**src/rtl/inst_refill_pkg.sv**
```systemverilog
// rtl/inst_refill_pkg.sv - shared types and constants for the instruction refill engine
package inst_refill_pkg;

    typedef enum logic [1:0] {
        IDLE  = 2'd0,
        FETCH = 2'd1,
        DONE  = 2'd2
    } refill_state_t;

    localparam int LINE_WORDS = 4;
    localparam int LINE_BYTES = 16;
    localparam int OFFSET_W   = 4;

    localparam logic [31:0] NOP_INST = 32'h0800_0000;

    // Byte offset of word idx within a line.
    function automatic logic [OFFSET_W-1:0] word_off(input logic [1:0] idx);
        return {idx, 2'b00};
    endfunction

endpackage

```
**src/rtl/inst_refill_if.sv**
```systemverilog
// rtl/inst_refill_if.sv - cache-side and memory-side signals of the refill engine
interface inst_refill_if #(
    parameter int ADDR_W = 32,
    parameter int CNT_W  = 16
);
    logic              miss;
    logic [ADDR_W-1:0] miss_addr;
    logic              busy;
    logic              mem_rd;
    logic [ADDR_W-1:0] mem_addr;
    logic [31:0]       mem_rdata;
    logic              mem_valid;
    logic [127:0]      line_data;
    logic [ADDR_W-1:0] line_addr;
    logic              line_valid;
    logic [CNT_W-1:0]  refill_count;

    modport master (
        input  miss, miss_addr, mem_rdata, mem_valid,
        output busy, mem_rd, mem_addr, line_data, line_addr, line_valid, refill_count
    );

    modport slave (
        output miss, miss_addr, mem_rdata, mem_valid,
        input  busy, mem_rd, mem_addr, line_data, line_addr, line_valid, refill_count
    );
endinterface

```
**src/rtl/refill_line_buf.sv**
```systemverilog
// rtl/refill_line_buf.sv - 4x32 line assembly buffer, written by word index
module refill_line_buf
    import inst_refill_pkg::*;
(
    input  logic                     Clk,
    input  logic                     Reset,
    input  logic                     clear,
    input  logic                     wr_en,
    input  logic [1:0]               wr_idx,
    input  logic [31:0]              wr_data,
    output logic [LINE_WORDS*32-1:0] line
);
    logic [31:0] words [LINE_WORDS];

    always_ff @(posedge Clk or posedge Reset) begin
        if (Reset) begin
            for (int i = 0; i < LINE_WORDS; i++) words[i] <= '0;
        end else if (clear) begin
            for (int i = 0; i < LINE_WORDS; i++) words[i] <= '0;
        end else if (wr_en) begin
            words[wr_idx] <= wr_data;
        end
    end

    always_comb begin
        line = '0;
        for (int i = 0; i < LINE_WORDS; i++) line[32*i +: 32] = words[i];
    end
endmodule

```
**src/rtl/inst_refill_engine.sv**
```systemverilog
// rtl/inst_refill_engine.sv - fetches a 16-byte instruction line word by word on a cache miss
module inst_refill_engine
    import inst_refill_pkg::*;
#(
    parameter int ADDR_W = 32,
    parameter int CNT_W  = 16
) (
    input  logic          Clk,
    input  logic          Reset,
    inst_refill_if.master bus
);
    refill_state_t             state;
    logic [ADDR_W-1:0]         base;
    logic [1:0]                cnt;
    logic                      xfer;
    logic                      accept;
    logic [LINE_WORDS*32-1:0]  buf_line;
    logic [LINE_WORDS*32-1:0]  next_line;

    assign xfer   = (state == FETCH) && bus.mem_rd && bus.mem_valid;
    assign accept = (state == IDLE) && bus.miss;

    refill_line_buf u_buf (
        .Clk     (Clk),
        .Reset   (Reset),
        .clear   (accept),
        .wr_en   (xfer),
        .wr_idx  (cnt),
        .wr_data (bus.mem_rdata),
        .line    (buf_line)
    );

    // The last word lands in the buffer on the same edge the line is published,
    // so it is merged in from mem_rdata directly.
    always_comb begin
        next_line = buf_line;
        next_line[32*cnt +: 32] = bus.mem_rdata;
    end

    always_ff @(posedge Clk or posedge Reset) begin
        if (Reset) begin
            state            <= IDLE;
            base             <= '0;
            cnt              <= '0;
            bus.busy         <= 1'b0;
            bus.mem_rd       <= 1'b0;
            bus.mem_addr     <= '0;
            bus.line_data    <= '0;
            bus.line_addr    <= '0;
            bus.line_valid   <= 1'b0;
            bus.refill_count <= '0;
        end else begin
            bus.line_valid <= 1'b0;
            case (state)
                IDLE: begin
                    if (bus.miss) begin
                        base         <= {bus.miss_addr[ADDR_W-1:OFFSET_W], {OFFSET_W{1'b0}}};
                        bus.mem_addr <= {bus.miss_addr[ADDR_W-1:OFFSET_W], {OFFSET_W{1'b0}}};
                        cnt          <= '0;
                        bus.mem_rd   <= 1'b1;
                        bus.busy     <= 1'b1;
                        state        <= FETCH;
                    end
                end
                FETCH: begin
                    if (xfer) begin
                        cnt <= cnt + 2'd1;
                        if (cnt == 2'd3) begin
                            bus.mem_rd       <= 1'b0;
                            bus.line_valid   <= 1'b1;
                            bus.line_data    <= next_line;
                            bus.line_addr    <= base;
                            bus.refill_count <= bus.refill_count + 1'b1;
                            state            <= DONE;
                        end else begin
                            bus.mem_addr <= {base[ADDR_W-1:OFFSET_W], word_off(cnt + 2'd1)};
                        end
                    end
                end
                DONE: begin
                    bus.busy <= 1'b0;
                    state    <= IDLE;
                end
                default: state <= IDLE;
            endcase
        end
    end
endmodule

```
**src/flat_wrapper.sv**
```systemverilog
// flat-port wrapper written by rule: the top's interface ports become plain ports
module inst_refill_engine_flat import inst_refill_pkg::*;
#(
    parameter int ADDR_W = 32,
    parameter int CNT_W  = 16
)
  (Clk, Reset, bus_miss, bus_miss_addr, bus_mem_rdata, bus_mem_valid, bus_busy, bus_mem_rd, bus_mem_addr, bus_line_data, bus_line_addr, bus_line_valid, bus_refill_count);
  inst_refill_if #(.ADDR_W(ADDR_W), .CNT_W(CNT_W)) bus_i ();
  input  logic Clk;
  input  logic Reset;
  input wire logic [$bits(bus_i.miss)-1:0] bus_miss;
  input wire logic [$bits(bus_i.miss_addr)-1:0] bus_miss_addr;
  input wire logic [$bits(bus_i.mem_rdata)-1:0] bus_mem_rdata;
  input wire logic [$bits(bus_i.mem_valid)-1:0] bus_mem_valid;
  output wire logic [$bits(bus_i.busy)-1:0] bus_busy;
  output wire logic [$bits(bus_i.mem_rd)-1:0] bus_mem_rd;
  output wire logic [$bits(bus_i.mem_addr)-1:0] bus_mem_addr;
  output wire logic [$bits(bus_i.line_data)-1:0] bus_line_data;
  output wire logic [$bits(bus_i.line_addr)-1:0] bus_line_addr;
  output wire logic [$bits(bus_i.line_valid)-1:0] bus_line_valid;
  output wire logic [$bits(bus_i.refill_count)-1:0] bus_refill_count;
  assign bus_i.miss = bus_miss;
  assign bus_i.miss_addr = bus_miss_addr;
  assign bus_i.mem_rdata = bus_mem_rdata;
  assign bus_i.mem_valid = bus_mem_valid;
  assign bus_busy = bus_i.busy;
  assign bus_mem_rd = bus_i.mem_rd;
  assign bus_mem_addr = bus_i.mem_addr;
  assign bus_line_data = bus_i.line_data;
  assign bus_line_addr = bus_i.line_addr;
  assign bus_line_valid = bus_i.line_valid;
  assign bus_refill_count = bus_i.refill_count;
  inst_refill_engine #(.ADDR_W(ADDR_W), .CNT_W(CNT_W)) u_core (.Clk(Clk), .Reset(Reset), .bus(bus_i));
endmodule
```
**config.mk**
```make
export PLATFORM = asap7
export DESIGN_NAME = inst_refill_engine_flat
export DESIGN_NICKNAME = d
export VERILOG_FILES = /design/src/rtl/inst_refill_pkg.sv /design/src/rtl/inst_refill_if.sv /design/src/rtl/refill_line_buf.sv /design/src/rtl/inst_refill_engine.sv /design/src/flat_wrapper.sv
export SDC_FILE = /design/constraint.sdc
export NUM_CORES = 1
export LEC_CHECK = 0
export BUFFER_PORTS_ARGS = -buffer_cell BUFx2_ASAP7_75t_R
export CAP_MARGIN = 20
export CORE_UTILIZATION = 50
export CORNER = BC
export DETAILED_ROUTE_END_ITERATION = 16
export PLACE_DENSITY = 0.81
export SLEW_MARGIN = 40
export SYNTH_ARGS = -nofsm -noshare
export SYNTH_HDL_FRONTEND = slang
export SYNTH_SLANG_ARGS = --single-unit
```
**constraint.sdc**
```tcl
# times in ps, capacitances in fF
create_clock -name Clk -period 2050 [get_ports Clk]
set_clock_uncertainty 20 [all_clocks]
set_input_delay 102.5 -clock Clk [delete_from_list [all_inputs] [get_ports Clk]]
set_output_delay 102.5 -clock Clk [all_outputs]
set_load 10 [all_outputs]
```
==> impl_results.rst, run 1 <==
.. list-table::
   :header-rows: 1

   * - Metric
     - Value
   * - Clock tree from TritonCTS
     - built
   * - Overall die width
     - 22.8 µm
   * - Placeable Area
     - 424 µm²
   * - Number of buffers between clock root and the deepest sink
     - 3
   * - Yosys reg bits
     - 333
   * - Detail-routed via count per cell
     - 6.67
   * - Number of sinks driven by the clock tree
     - 333
   * - Pleak
     - 0.119 µW
   * - Required time of the critical path
     - 2087 ps
   * - Crit. End Element
     - register
   * - CP Max Fanout
     - 60
   * - GRT Resource Usage Total
     - 0.107
   * - RSZ-0062 raised after global routing
     - no
   * - Fin worst setup slack
     - 1579 ps
   * - Starting DRT DRC Count
     - 364
   * - Total count of max-transition violations in the final report
     - 0
   * - Io pins
     - 279
   * - Headroom to the max-slew limit
     - 0.432
   * - Register-to-register setup slack
     - 1579 ps
   * - Count of placed standard cells in the final layout, fillers left out
     - 2169
   * - Post-synthesis cell type count
     - 27
   * - Mean post-synth cell area
     - 0.152 µm²
   * - Max-cap check violation count
     - 0
   * - Result of the run
     - complete, no violations
   * - First-pass GRT wire length
     - 7.13 mm
   * - Post-CTS Resized
     - 0
   * - TNS Setup
     - 0 ps
   * - Largest net degree at the start of global routing
     - 121
   * - Number of buffers inserted by port buffering
     - 268
   * - Cts bufs inserted
     - 38
   * - Proportion of synthesized chip area in sequential cells
     - 0.586
   * - Total setup buffers inserted after CTS
     - 0
   * - Diodes inserted
     - 0
   * - Sequential cell area
     - 126 µm²
   * - Data arrival at the endpoint of the critical path
     - 508 ps
   * - CP Class
     - reg -> reg
   * - Overflow left after global routing
     - 0
   * - Number of failing hold endpoints at the final stage
     - 0
   * - Commonest cells after routing, fill and taps aside
     - 336 x INVx1_ASAP7_75t_R, 333 x DFFASRHQNx1_ASAP7_75t_R, 333 x TIEHIx1_ASAP7_75t_R
   * - DIE HEIGHT
     - 22.8 µm
   * - Number of instances in the synthesized netlist
     - 1414
   * - Final HPWL from detailed placement
     - 3.14 mm
   * - Detail-routed net length per standard cell
     - 2.11 µm
   * - Area enclosed by the die boundary
     - 518 µm²
   * - Area occupied by multi-input gates
     - 67.6 µm²
   * - Cell Count Post-Placement
     - 2096
   * - Maximum level of the CTS H-tree
     - 2
   * - Number of warning messages in the yosys log
     - 1
   * - Fillcell total
     - 1986
   * - Share of cells above drive strength 1
     - 0.283
   * - Hold bufs inserted after CTS
     - 0
   * - 1st-pass router iterations
     - 4
   * - Achievable Freq
     - 2120 MHz
   * - Clock latency reported for the late side of the worst-skew pair
     - 74 ps
   * - Initial core utilization
     - 0.508
   * - Detailed-route DRC error count
     - 0
   * - Total via count after detailed routing
     - 14500
   * - Slew at the pin closest to its max-slew limit
     - 182 ps
   * - Last weighted congestion value of the routability-driven placer
     - 0.560
   * - Cell Pwr Density
     - 5190 nW/µm²
   * - Register clock-pin slew on the reported worst setup and hold paths
     - 13 ps
   * - Most frequent standard cell in the layout excluding fill and tap cells
     - INVx1_ASAP7_75t_R
   * - Routed wire length
     - 4.58 mm
   * - Worst Hold Class
     - reg -> reg
   * - Final worst path period share
     - 0.230
   * - Post-synthesis instance area
     - 216 µm²
   * - Root buffer cell
     - BUFx4_ASAP7_75t_R
   * - Worst ir drop on vdd
     - 2.38 mV
   * - Setup WS pre-CTS
     - 1591 ps
   * - Net count of the finished layout
     - 2058
   * - Syn-to-layout area delta
     - 21.8%
   * - Post-DRT Antenna Nets
     - 0
   * - Final setup violation count
     - 0
   * - Tmin final
     - 471 ps
   * - Startpoint type of the worst setup path
     - register
   * - Cell Rows
     - 76
   * - Number of global-route vias before repair
     - 13400
-- through the flow --
stage / utilization / power (µW) / hold slack [ps] / area [µm²]
finish: 0.618 / 1360 / 18.2 / 262
global route: 0.618 / 1400 / 14.8 / 262
CTS: 0.614 / 1370 / 17.5 / 261
detailed placement: 0.590 / 1160 / 18.2 / 251
global placement: 0.584 / 1150 / 17.9 / 248
floorplan: - / 1040 / 16.9 / 230
-- cells in the mapped netlist --
cell type | count | share of area
AO22x1_ASAP7_75t_R | 96 | 0.058
INVx1_ASAP7_75t_R | 338 | 0.069
NAND3x1_ASAP7_75t_R | 1 | 0.00074
BUFx6f_ASAP7_75t_R | 2 | 0.0014
BUFx3_ASAP7_75t_R | 23 | 0.0093
TIEHIx1_ASAP7_75t_R | 1 | 0.00020
OR3x1_ASAP7_75t_R | 15 | 0.0061
OR5x1_ASAP7_75t_R | 7 | 0.0038
AND2x2_ASAP7_75t_R | 10 | 0.0041
OA21x2_ASAP7_75t_R | 185 | 0.088
AND3x1_ASAP7_75t_R | 34 | 0.014
AOI22x1_ASAP7_75t_R | 1 | 0.00068
NOR2x1_ASAP7_75t_R | 2 | 0.00081
AO31x2_ASAP7_75t_R | 1 | 0.0011
DFFASRHQNx1_ASAP7_75t_R | 333 | 0.59
AO21x1_ASAP7_75t_R | 39 | 0.016
OA31x2_ASAP7_75t_R | 1 | 0.0010
XNOR2x2_ASAP7_75t_R | 10 | 0.0074
OR4x1_ASAP7_75t_R | 8 | 0.0038
TIELOx1_ASAP7_75t_R | 1 | 0.00020
NAND2x1_ASAP7_75t_R | 178 | 0.072
AOI21x1_ASAP7_75t_R | 28 | 0.015
OR2x2_ASAP7_75t_R | 2 | 0.00081
AND4x1_ASAP7_75t_R | 1 | 0.00047
OAI21x1_ASAP7_75t_R | 27 | 0.015
BUFx2_ASAP7_75t_R | 65 | 0.022
XNOR2x1_ASAP7_75t_R | 5 | 0.0041
-- layer usage --
metal | part of all wire | track usage | routed length (µm)
M7 | 0 | 0 | 0
M6 | 0.00022 | 0 | 1
M3 | 0.49 | 0.217 | 2250
M2 | 0.34 | 0.247 | 1550
M5 | 0.042 | 0.0273 | 192
M4 | 0.13 | 0.0379 | 591
-- state kept, by name, indices dropped and copies added, names as in the netlist --
register,flops
u_core.bus.line_data,128
u_core.u_buf.line,96
u_core.bus.mem_addr,30
u_core.base,28
u_core.bus.line_addr,28
u_core.bus.refill_count,16
u_core.cnt,2
u_core.state,2
u_core.bus.busy,1
u_core.bus.line_valid,1
u_core.bus.mem_rd,1
-- critical path: stages (launching register included) --
cell	delay [ps]
DFFASRHQNx1_ASAP7_75t_R	74
BUFx6f_ASAP7_75t_R	27
INVx1_ASAP7_75t_R	23
OR5x2_ASAP7_75t_R	89
INVx4_ASAP7_75t_R	42
BUFx16f_ASAP7_75t_R	28
BUFx6f_ASAP7_75t_R	29
BUFx16f_ASAP7_75t_R	34
AND2x2_ASAP7_75t_R	22
AO21x1_ASAP7_75t_R	11
-- power breakdown --
part / switching, µW / total, µW / internal (µW)
logic: 452 / 683 / 231
clock network: 86.0 / 202 / 116
registers: 70.0 / 478 / 408
-- final timing paths --
| kind | start | to | cells after the start |
|---|---|---|---|
| hold reg to reg | u_core.bus.line_data[117]$_DFFE_PP0P_ | u_core.bus.line_data[117]$_DFFE_PP0P_ | 1 |
| max in group asynchronous | Reset | u_core.u_buf.line[17]$_DFFE_PP0P_ | 6 |
| hold / removal | u_core.bus.line_data[117]$_DFFE_PP0P_ | u_core.bus.line_data[117]$_DFFE_PP0P_ | 1 |
| min in group asynchronous | Reset | u_core.bus.line_addr[8]$_DFFE_PP0P_ | 2 |
| setup reg to reg | u_core.state[1]$_DFFE_PP0P_ | u_core.bus.line_data[112]$_DFFE_PP0P_ | 9 |
| setup / recovery | u_core.state[1]$_DFFE_PP0P_ | u_core.bus.line_data[112]$_DFFE_PP0P_ | 9 |
-- kinds of logic after synthesis --
kind of cell | count (synthesis) | share of synthesized area
AO/OA/AOI/OAI | 378 | 0.194
XOR/XNOR | 15 | 0.0115
buffers and inverters | 428 | 0.101
flip-flops | 333 | 0.586
other | 2 | 0.000406
AND/OR/NAND/NOR | 258 | 0.107
-- area by class of cell --
cell class | instances | area share
flip-flops and latches | 333 | 0.481
multi-input cells | 651 | 0.257
repair buffers | 289 | 0.0937
inverters | 338 | 0.0566
tie cells | 339 | 0.0565
clock buffers | 65 | 0.0364
well taps | 152 | 0.0169
clock inverters | 2 | 0.00161
(Power assumes the default switching activity.)
==> run 2: changes to the inputs <==
--- a/config.mk
+++ b/config.mk
@@ -10,7 +10,7 @@
 export CORE_UTILIZATION = 50
 export CORNER = BC
 export DETAILED_ROUTE_END_ITERATION = 16
-export PLACE_DENSITY = 0.81
+export PLACE_DENSITY = 0.84
 export SLEW_MARGIN = 40
 export SYNTH_ARGS = -nofsm -noshare
 export SYNTH_HDL_FRONTEND = slang
==> constraint.sdc (replaced) <==
# times in ps, capacitances in fF
create_clock -name Clk -period 411 [get_ports Clk]
set_clock_uncertainty 20 [all_clocks]
set_input_delay 20.55 -clock Clk [delete_from_list [all_inputs] [get_ports Clk]]
set_output_delay 20.55 -clock Clk [all_outputs]
set_load 10 [all_outputs]
==> run 2 against run 1 <==
Die area did not move; register-to-register slack got worse by 1500 ps; highest routed layer is now M7; count of clock-buffer cells in the layout fell by 5; combinational power rose to 5.3 times the previous value; worst setup slack got worse by 1500 ps; global-route usage rose by 2.2 points; total power rose to 5.1 times the previous value; sequential cell count did not move.
==> impl_results.rst, run 2 (synthesized netlist as in run 1, its figures left out) <==
.. list-table::
   :header-rows: 1

   * - Metric
     - Value
   * - Result of the run
     - complete, no violations
   * - TNS Setup
     - 0 ps
   * - Last weighted congestion value of the routability-driven placer
     - 0.568
   * - Post-DRT Antenna Nets
     - 0
   * - First-pass GRT wire length
     - 8.53 mm
   * - Max reg flops
     - 128
   * - Required time of the critical path
     - 459 ps
   * - Final HPWL from detailed placement
     - 3.17 mm
   * - Internal
     - 3830 µW
   * - Net switching fraction of the power
     - 0.450
   * - Data arrival at the endpoint of the critical path
     - 376 ps
   * - Cts bufs inserted
     - 38
   * - Number of global-route vias before repair
     - 16000
   * - Initial core utilization
     - 0.508
   * - Headroom to the max-slew limit
     - 0.453
   * - 1st-pass router iterations
     - 4
   * - Number of buffer and inverter stages on the critical path
     - 5
   * - Starting DRT DRC Count
     - 521
   * - Most frequent standard cell in the layout excluding fill and tap cells
     - BUFx2_ASAP7_75t_R
   * - Power share of the sequential group
     - 0.345
   * - Fillcell total
     - 1725
   * - Count of placed standard cells in the final layout, fillers left out
     - 2552
   * - Crit. End Element
     - register
   * - Achievable Freq
     - 3050 MHz
   * - Overall die width
     - 22.8 µm
   * - Cell occurring most often along the worst timing path
     - BUFx3_ASAP7_75t_R
   * - Root buffer cell
     - BUFx4_ASAP7_75t_R
   * - RSZ-0062 raised after global routing
     - no
   * - Commonest cells after routing, fill and taps aside
     - 665 x BUFx2_ASAP7_75t_R, 336 x INVx1_ASAP7_75t_R, 333 x DFFASRHQNx1_ASAP7_75t_R, 333 x TIEHIx1_ASAP7_75t_R, 185 x OA21x2_ASAP7_75t_R
   * - Number of sinks driven by the clock tree
     - 333
   * - Setup WS pre-CTS
     - 96.0 ps
   * - Switching power
     - 3130 µW
   * - Number of failing hold endpoints at the final stage
     - 0
   * - Net count of the finished layout
     - 2446
   * - Cell Rows
     - 76
   * - Largest net degree at the start of global routing
     - 90
   * - Share of power burned in the clock network
     - 0.135
   * - Tmin final
     - 328 ps
   * - Syn-to-layout area delta
     - 33.1%
   * - Detail-routed via count per cell
     - 6.67
   * - Area enclosed by the die boundary
     - 518 µm²
   * - Pleak
     - 0.132 µW
   * - Diodes inserted
     - 0
   * - Detailed-route DRC error count
     - 0
   * - Path depth of the worst reg2reg path
     - 8
   * - Cell at the slowest stage of the critical path
     - DFFASRHQNx1_ASAP7_75t_R
   * - Final worst path period share
     - 0.798
   * - Fin worst setup slack
     - 83.2 ps
   * - CP Class
     - reg -> reg
   * - Largest delay share family, worst path
     - buffers and inverters
   * - GRT Resource Usage Total
     - 0.129
   * - Total via count after detailed routing
     - 17000
   * - DIE HEIGHT
     - 22.8 µm
   * - M2 Wirelength
     - 1.66 mm
   * - Register ranked first by flip-flop count
     - u_core.bus.line_data
   * - Maximum level of the CTS H-tree
     - 2
   * - Wire length on M4
     - 798 µm
   * - Post-route total power
     - 6960 µW
   * - Combinational share of power
     - 0.521
   * - Max-cap check violation count
     - 0
   * - Worst Hold Margin
     - 1.60 ps
   * - Final setup violation count
     - 0
   * - Total count of max-transition violations in the final report
     - 0
   * - Worst ir drop on vdd
     - 10.7 mV
   * - Register clock-pin slew on the reported worst setup and hold paths
     - 12 ps
   * - Worst Hold Class
     - in -> async
   * - Startpoint type of the worst setup path
     - register
   * - Overflow left after global routing
     - 0
   * - Number of buffers between clock root and the deepest sink
     - 3
   * - Number of gates on the worst path with buffers counted
     - 8
   * - Cell Pwr Density
     - 24200 nW/µm²
   * - Detail-routed net length per standard cell
     - 2.17 µm
   * - M3 wirelength from detailed routing
     - 2.82 mm
   * - Highest cell delay on the worst timing path
     - 70 ps
   * - Slew at the pin closest to its max-slew limit
     - 175 ps
   * - Routed wire length
     - 5.54 mm
   * - Share of cells above drive strength 1
     - 0.396
   * - Clock tree from TritonCTS
     - built
   * - Total setup buffers inserted after CTS
     - 0
   * - Placeable Area
     - 424 µm²
   * - Ordered cell list for the critical path
     - INVx1 > BUFx3 > AO21x1 > BUFx3 > OR3x1 > BUFx3 > AO22x1 > BUFx2
   * - CP Max Fanout
     - 32
   * - Number of buffers inserted by port buffering
     - 268
   * - Cell Count Post-Placement
     - 2108
   * - Io pins
     - 279
   * - Clock latency reported for the late side of the worst-skew pair
     - 74 ps
-- run 2: changes by cell type in the layout (fill, tap and decap cells not counted), sizes merged --
cell     previous run  this run
INV               339       340
BUF               354       737
CKINVDC             1         0
-- run 2: metrics by stage --
stage / utilization / instance area (µm²)
CTS: 0.676 / 287
finish: 0.676 / 287
global placement: 0.589 / 250
global route: 0.676 / 287
detailed placement: 0.589 / 250
floorplan: - / 230
-- run 2: per-layer routing --
metal / vias up / part of all wire / track usage
M7: - / 0.0011 / 0.00121
M6: 4 / 0.00090 / 0.000972
M5: 10 / 0.045 / 0.0373
M4: 257 / 0.14 / 0.0438
M3: 1603 / 0.51 / 0.274
M2: 9173 / 0.30 / 0.278
M1: 5977 / - / -
-- run 2: layout make-up --
cell class | count | area (µm²) | area share
clock buffer | 60 | 8.56 | 0.0298
multi-input combinational | 651 | 67.5 | 0.235
clock inverter | 2 | 0.160 | 0.000559
tie | 339 | 14.8 | 0.0517
timing repair buffer | 677 | 50.3 | 0.175
inverter | 338 | 14.9 | 0.0519
tap | 152 | 4.43 | 0.0155
sequential | 333 | 126 | 0.440
-- run 2: worst min-delay path: stages --
cell and delay [ps]:
BUFx2_ASAP7_75t_R 10, BUFx2_ASAP7_75t_R 12, BUFx2_ASAP7_75t_R 12, BUFx2_ASAP7_75t_R 12, BUFx2_ASAP7_75t_R 16, INVx6_ASAP7_75t_R 8
BUFx8_ASAP7_75t_R 30
-- run 2: power by group through the flow --
stage               sequential, µW  clock (µW)  combinational [µW]
finish                        2400         936                3620
global route                  2430         978                3730
CTS                           2390         938                3580
detailed placement            2410           0                3380
global placement              2400           0                3350
floorplan                     2370           0                2800
-- run 2: repair_timing --
| action | 4_1_cts | 5_1_grt |
|---|---|---|
| endpoints found under the setup margin | 0 | 0 |
| hold endpoints to repair | 278 | 1 |
| hold buffers | 381 | 1 |
-- run 2: final timing paths --
| check | from | end | slack, ps |
|---|---|---|---|
| max | u_core.state[0]$_DFFE_PP0P_ | u_core.u_buf.line[55]$_DFFE_PP0P_ | 83 |
| min | Reset | u_core.bus.line_addr[8]$_DFFE_PP0P_ | 2 |
| max reg2reg | u_core.state[0]$_DFFE_PP0P_ | u_core.u_buf.line[55]$_DFFE_PP0P_ | 83 |
| min reg2reg | u_core.bus.line_data[111]$_DFFE_PP0P_ | u_core.bus.line_data[111]$_DFFE_PP0P_ | 18 |
| max in group asynchronous | Reset | u_core.bus.line_addr[25]$_DFFE_PP0P_ | 309 |
| min in group Clk | bus_mem_rdata[15] | u_core.u_buf.line[15]$_DFFE_PP0P_ | 5 |
